<file path="config.mk">
export PLATFORM = asap7
export DESIGN_NAME = nibble_serial_add_ctrl
export DESIGN_NICKNAME = d
export VERILOG_FILES = /design/src/rtl/nibble_serial_add_ctrl.sv
export SDC_FILE = /design/constraint.sdc
export NUM_CORES = 1
export LEC_CHECK = 0
export BUFFER_PORTS_ARGS = -buffer_cell BUFx2_ASAP7_75t_R
export CAP_MARGIN = 5
export CORE_MARGIN = 1
export CORE_UTILIZATION = 40
export CORNER = BC
export CTS_CLUSTER_DIAMETER = 15
export DETAILED_ROUTE_END_ITERATION = 16
export PLACE_DENSITY = 0.69
export SLEW_MARGIN = 0
export SYNTH_ARGS = -nofsm -noshare
export SYNTH_HDL_FRONTEND = slang
export SYNTH_SLANG_ARGS = --single-unit
</file>
<file path="constraint.sdc">
# times in ps, capacitances in fF
create_clock -name clock -period 225 [get_ports clock]
set_clock_uncertainty 20 [all_clocks]
set_input_delay 56.25 -clock clock [delete_from_list [all_inputs] [get_ports clock]]
set_output_delay 56.25 -clock clock [all_outputs]
set_load 1 [all_outputs]
</file>
<file path="src/rtl/nibble_serial_add_ctrl.sv">
// Wide adder built on one shared 4-bit slice, one nibble per clock,
// least-significant nibble first, with the inter-nibble carry held in a register.
module nibble_serial_add_ctrl #(
   parameter int NIBBLES = 4
) (
   input  logic                 clock,
   input  logic                 reset,
   input  logic                 start_valid,
   output logic                 start_ready,
   input  logic [4*NIBBLES-1:0] a,
   input  logic [4*NIBBLES-1:0] b,
   input  logic                 cin,
   output logic                 sum_valid,
   input  logic                 sum_ready,
   output logic [4*NIBBLES-1:0] sum,
   output logic                 cout,
   output logic                 ovf,
   output logic                 busy
);

   localparam int W  = 4 * NIBBLES;
   localparam int IW = (NIBBLES > 1) ? $clog2(NIBBLES) : 1;
   localparam logic [IW-1:0] LAST = IW'(NIBBLES - 1);

   typedef enum logic [1:0] {IDLE, ADD, DONE} state_t;

   state_t        state;
   state_t        next;
   logic [W-1:0]  op_a;
   logic [W-1:0]  op_b;
   logic          carry_r;
   logic [IW-1:0] idx;

   logic [3:0] low;
   logic       c3;
   logic       co;
   logic [3:0] nib;

   // Low three bits via a narrow add; bit 3 is built explicitly so its
   // carry-in is visible for the signed-overflow flag.
   assign low = {1'b0, op_a[2:0]} + {1'b0, op_b[2:0]} + {3'b000, carry_r};
   assign c3  = low[3];
   assign nib = {op_a[3] ^ op_b[3] ^ c3, low[2:0]};
   assign co  = (op_a[3] & op_b[3]) | (c3 & (op_a[3] ^ op_b[3]));

   assign start_ready = (state == IDLE);
   assign sum_valid   = (state == DONE);
   assign busy        = (state != IDLE);

   always_ff @(posedge clock) begin
      if (reset) state <= IDLE;
      else       state <= next;
   end

   always_comb begin
      next = state;
      unique case (state)
         IDLE: if (start_valid) next = ADD;
         ADD:  if (idx == LAST) next = DONE;
         DONE: if (sum_ready)   next = IDLE;
         default: next = IDLE;
      endcase
   end

   always_ff @(posedge clock) begin
      if (reset) begin
         op_a    <= '0;
         op_b    <= '0;
         carry_r <= 1'b0;
         idx     <= '0;
         sum     <= '0;
         cout    <= 1'b0;
         ovf     <= 1'b0;
      end else begin
         unique case (state)
            IDLE: begin
               if (start_valid) begin
                  op_a    <= a;
                  op_b    <= b;
                  carry_r <= cin;
                  idx     <= '0;
                  sum     <= '0;
               end
            end
            ADD: begin
               for (int k = 0; k < NIBBLES; k++)
                  if (idx == IW'(k)) sum[4*k +: 4] <= nib;
               carry_r <= co;
               op_a    <= op_a >> 4;
               op_b    <= op_b >> 4;
               idx     <= idx + IW'(1);
               if (idx == LAST) begin
                  cout <= co;
                  ovf  <= c3 ^ co;
               end
            end
            default: ;
         endcase
      end
   end

endmodule

</file>
==> results of run 1 <==
## layout by cell type, fill, tap and decap left out, types with 2 or more instances in the layout
cell type	instances
INVx3	2
OR3x1	2
INVx2	3
AO32x1	10
MAJx2	2
FAx1	3
OAI21x1	4
NAND2x1	35
AO21x1	33
BUFx6f	5
XNOR2x2	3
OR4x1	2
INVx1	52
OA21x2	4
OA211x2	37
BUFx2	61
DFFHQNx1	54
BUFx24	2
AND2x2	8
BUFx3	21
NOR2x1	3
AND3x1	29
## area by class of cell
class	count	area [um^2]
clock buffer	8	1.47
multi-input combinational	188	19.6
sequential	55	16.1
inverter	58	2.70
tap	74	2.16
fill	536	51.4
timing repair buffer	84	6.95
## flip-flops by register name, indices dropped and copies added, names as in the netlist
signal   cells
op_a        16
op_b        16
sum         16
idx          2
state        2
carry_r      1
cout         1
ovf          1
## worst max-delay path by stage
stage,from,end,slack (ps)
after floorplan,op_b[0]$_SDFFE_PP0P_,sum[11]$_SDFFE_PP0P_,-27
after global placement,op_b[0]$_SDFFE_PP0P_,sum[11]$_SDFFE_PP0P_,-25
after detailed placement,op_b[0]$_SDFFE_PP0P_,sum[11]$_SDFFE_PP0P_,-29
after CTS,op_b[0]$_SDFFE_PP0P_,sum[11]$_SDFFE_PP0P_,-25
after global routing,carry_r$_SDFFE_PP0P_,sum[11]$_SDFFE_PP0P_,-31
final,carry_r$_SDFFE_PP0P_,sum[11]$_SDFFE_PP0P_,-24
## layer usage
metal	share of wire	wire (um)	GRT usage	vias up
M7	0	0	0	-
M6	0	0	0	0
M5	0.028	22	0.0151	0
M4	0.11	85	0.0286	27
M3	0.47	368	0.127	167
M2	0.39	304	0.151	1543
M1	-	-	-	1216
## critical path, stage by stage (launching register included)
cell and delay, ps:
DFFHQNx1 45, INVx1 12, FAx1 18, MAJx2 24, MAJx2 22, INVx2 7, FAx1 29, INVx1 10
AND3x4 22, AO21x1 12, OA211x2 19
## logic make-up (layout without fill, tap and decap cells)
group           Yosys count  after routing  share of synthesized area
flops                    55             55                      0.394
xor+xnor                  3              3                     0.0118
buf+inv                  83            150                      0.131
compound gates           92             92                      0.243
simple gates             88             88                      0.200
fa+ha+maj                 5              5                     0.0215
## stage by stage
stage | power, uW | worst slack (ps)
floorplan | 597 | -27.1
global placement | 635 | -24.8
detailed placement | 636 | -29.2
CTS | 936 | -25.0
global route | 961 | -31.3
finish | 937 | -23.6
## power by group through the flow
stage	combinational [uW]	sequential [uW]	clock [uW]
2_1_floorplan	161	437	0
4_1_cts	203	425	307
5_1_grt	216	428	318
6_report	205	426	307
3_5_place_dp	197	439	0
3_3_place_gp	196	439	0
## timing repair
action                                  in CTS  in global routing
setup buffers                                8                  1
pin swaps                                    7                  1
endpoints found under the setup margin      13                 13
cloned                                       1                  0
gates resized for setup                      7                  5
==> metrics.cfg, run 1 <==
[power]
power_density_nw_per_um2 = 19200
pwr-share-clk = 0.327
pwr-share-seq = 0.454
swShare = 0.256
ir_drop_mv = 6.89
switching_power_uw = 240
leakage_uw = 0.0313
p_comb_frac = 0.219
p_int_uw = 697

[layout]
drive_gt1_frac = 0.410
fin_util = 0.488
instances_no_fill = 467
fin_area_um2 = 48.9
final_nets = 432
antenna_cells = 0
area_growth_pct = 20.0

[drt]
antenna_left = 0
avgViaCountPerCell = 6.32
totalWireLength_um = 780
wl_per_cell_um = 1.67
drtIter0Drc = 81
dr.pass1.iters = 3
vias = 2953
remaining_drc_errors = 0

[global_route]
grt_pass1_vias = 2841
grt-ovfl-total = 0
grt_max_degree = 43
grt_pass1_wl_um = 1290
grt_usage = 0.0658

[critical_path]
crit_arrival_ps = 265
cp.required_ps = 241
r2r_cells = 10
worst-r2r-setup-slack_ps = -24
r2r_start = carry_r$_SDFFE_PP0P_
critical_path.max_fanout = 4
crit_type = reg2reg
crit-reg2reg-capture = sum[11]$_SDFFE_PP0P_
endpoint_kind = flip-flop
cp-start-kind = flip-flop

[sta]
hold_ws_ps = 7.91
final_hold_viol_count = 0
rsz0062_at_grt = true
relSlewSlack = 0.833
worst_pin_slew_ps = 53.5
tns_ps = -107
finalMaxSlewViolations = 0
post-route-period-util = 1.11
fmax_mhz = 4020
setup_viol = 9
finalCriticalPeriod_ps = 249
layout_setup_ws_ps = -23.6

[min_path]
hold_end = state[1]$_SDFFE_PP0P_
hold_class = in2reg
whs_path_depth = 3
hp-start = sum_ready

[clock_tree]
cts_buffers = 5
cts_max_path_buffers = 2
cts_sinks = 55
clk_pin_slew_worst_paths_ps = 40
cts_hold_buf = 0
cts_tree = done
htreeDepth = 2
cts-root-buf = BUFx2
clk_latency_ps = 45

[die]
core_area_um2 = 100
die_area_um2 = 146
row_count = 37
die_h_um = 12.1
io_pins = 58
die_x_um = 12.1
start_util = 0.406

[synthesis]
synth_top_area_frac = 0.394
synth_seq_area_share = 0.394
synthTopCellsByArea = DFFHQNx1 (39%), OA211x2 (11%), NAND2x1 (7.5%), AO21x1 (7.1%), AND3x1 (6.4%)
netlist_instances = 326
async_flop_share = 0
synthDistinctLibCells = 33
yosys.area.top_type = DFFHQNx1
ys_ff_latch = 55
ys.flop_type = DFFHQNx1
avgSynthCellArea_um2 = 0.125
synth_common_cells = DFFHQNx1 (55), INVx1 (55), OA211x2 (37)
syn_area_um2 = 40.8
syn-num-nets = 366
yosysWarnings = 1

[place]
io_buffers = 57
gp_congestion = 0.529
placed_cell_area_um2 = 46.2
post-place-cells = 450
dpl.hpwl_um = 545

[outcome]
violations = negative setup slack
status = finished with violations

[run]
cap_violations = 0

Power figures use the tool's default switching activity.
==> run 2: changes to the inputs <==
- CORE_UTILIZATION: 40 -> 51
- PLACE_DENSITY: 0.69 -> 0.83
==> run 2 against run 1 <==
Compared with the run above: the flow still finishes with violations (negative setup slack); first-iteration DRC count increased by 68%; routed wire length decreased by 7.3%; largest cell class unchanged; register-to-register slack about the same; non-clock buffer count is 2 higher.
==> metrics.cfg, run 2 (synthesis gave the netlist of run 1 again) <==
[drt]
antenna_left = 0
totalWireLength_um = 723
remaining_drc_errors = 0
avgViaCountPerCell = 6.38
vias = 2923
dr.pass1.iters = 4
drtIter0Drc = 136
wl_per_cell_um = 1.58

[global_route]
grt_usage = 0.0738
grt_pass1_wl_um = 1190
grt-ovfl-total = 0
grt_max_degree = 45
grt_pass1_vias = 2743

[clock_tree]
cts_tree = done
cts-root-buf = BUFx2
htreeDepth = 2
clk_pin_slew_worst_paths_ps = 35
cts_buffers = 5
cts_max_path_buffers = 2
cts_sinks = 55
clk_latency_ps = 44

[die]
die_h_um = 10.9
io_pins = 58
row_count = 32
start_util = 0.529
die_x_um = 10.9
die_area_um2 = 120
core_area_um2 = 77.0

[sta]
post-route-period-util = 1.11
relSlewSlack = 0.818
finalMaxSlewViolations = 0
tns_ps = -95.7
final_hold_viol_count = 0
finalCriticalPeriod_ps = 249
rsz0062_at_grt = true
layout_setup_ws_ps = -24.5
worst_pin_slew_ps = 58.2
setup_viol = 11
fmax_mhz = 4010

[place]
gp_congestion = 0.539
dpl.hpwl_um = 510
placed_cell_area_um2 = 45.9
io_buffers = 57
post-place-cells = 440

[critical_path]
max_stage_delay_ps = 46
critical_path.max_fanout = 4
cp_cell_sequence = INVx2 -> FAx1 -> MAJx2 -> MAJx2 -> INVx2 -> FAx1 -> INVx1 -> AND3x2 -> AO21x1 -> OA211x2
crit_arrival_ps = 264
crit_buf_inv = 3
crit_family = adder cells
crit_type = reg2reg
cp.required_ps = 240
cp-start-kind = flip-flop
worst_path_max_delay_cell = DFFHQNx1
endpoint_kind = flip-flop

[layout]
antenna_cells = 0
reg_top3 = op_a (16), op_b (16), sum (16)
final_common_cell = BUFx2
fin_area_um2 = 47.9
drive_gt1_frac = 0.411
final_nets = 434
multi_input_area_um2 = 19.4
seq_area_um2 = 16.1
mostFrequentLayoutCells = BUFx2 (61), DFFHQNx1 (54), INVx1 (52)
n_fill_cell = 398
instances_no_fill = 458
area_growth_pct = 17.6

[power]
pwr-share-clk = 0.253
power_density_nw_per_um2 = 17500
p_int_uw = 608
p_comb_frac = 0.240
switching_power_uw = 232
swShare = 0.276
pwr-share-seq = 0.507
ir_drop_mv = 4.64
leakage_uw = 0.0306

[run]
cap_violations = 0

[min_path]
hold_class = in2reg

[outcome]
status = finished with violations
violations = negative setup slack

-- run 2: changes by cell type in the layout (fill, tap and decap cells not counted), sizes merged --
cell	delta
INV	+1
-- run 2: path summary, 6_finish.rpt --
path	start	end	cells after the start	slack, ps
worst max register to register	op_b[0]$_SDFFE_PP0P_	sum[11]$_SDFFE_PP0P_	10	-24
worst max-delay path	op_b[0]$_SDFFE_PP0P_	sum[11]$_SDFFE_PP0P_	10	-24
worst min register to register	sum[2]$_SDFFE_PP0P_	sum[2]$_SDFFE_PP0P_	2	28
worst min-delay path	sum_ready	state[1]$_SDFFE_PP0P_	3	10
-- run 2: metal layers --
metal  routed length (um)  vias to the layer above  track usage
M1                      -                     1218            -
M2                    281                     1505        0.159
M3                    344                      174        0.149
M4                     71                       26       0.0306
M5                     25                        0       0.0210
M6                      0                        0            0
M7                      0                        -            0
-- run 2: repair_timing --
action / 4_1_cts / 5_1_grt
resized for setup: 4 / 6
hold buffers: 0 / 0
gates cloned: 0 / 0
pin swaps: 7 / 5
setup buffers: 3 / 8
setup endpoints to repair: 13 / 13
-- run 2: through the flow --
step | worst slack [ps] | utilization | power [uW] | hold WS [ps]
after floorplan | -27.1 | - | 597 | 25.2
after global routing | -29.5 | 0.623 | 860 | 8.29
after CTS | -22.7 | 0.612 | 838 | 8.70
after detailed placement | -26.7 | 0.596 | 635 | 26.8
final | -24.5 | 0.623 | 839 | 10.0
after global placement | -23.6 | 0.596 | 633 | 26.6
-- run 2: layout make-up --
cell class                 instances  area share
multi-input combinational        188       0.405
sequential                        55       0.335
timing repair buffer              86       0.146
inverter                          58      0.0566
tap                               64      0.0389
clock buffer                       6      0.0167
clock inverter                     1     0.00152
-- run 2: power groups by stage --
stage	sequential (uW)	combinational, uW	clock [uW]
2_1_floorplan	437	161	0
3_3_place_gp	438	194	0
3_5_place_dp	439	196	0
4_1_cts	425	199	213
5_1_grt	427	211	221
6_report	425	202	213
-- run 2: worst register-to-register path, delay by kind of cell (launching register included) --
kind	cells	stage delay, ps
AOI/OAI and AO/OA	2	33
and+or+nand+nor	1	24
DFF	1	46
buffers and inverters	3	26
adders and majority gates	4	92
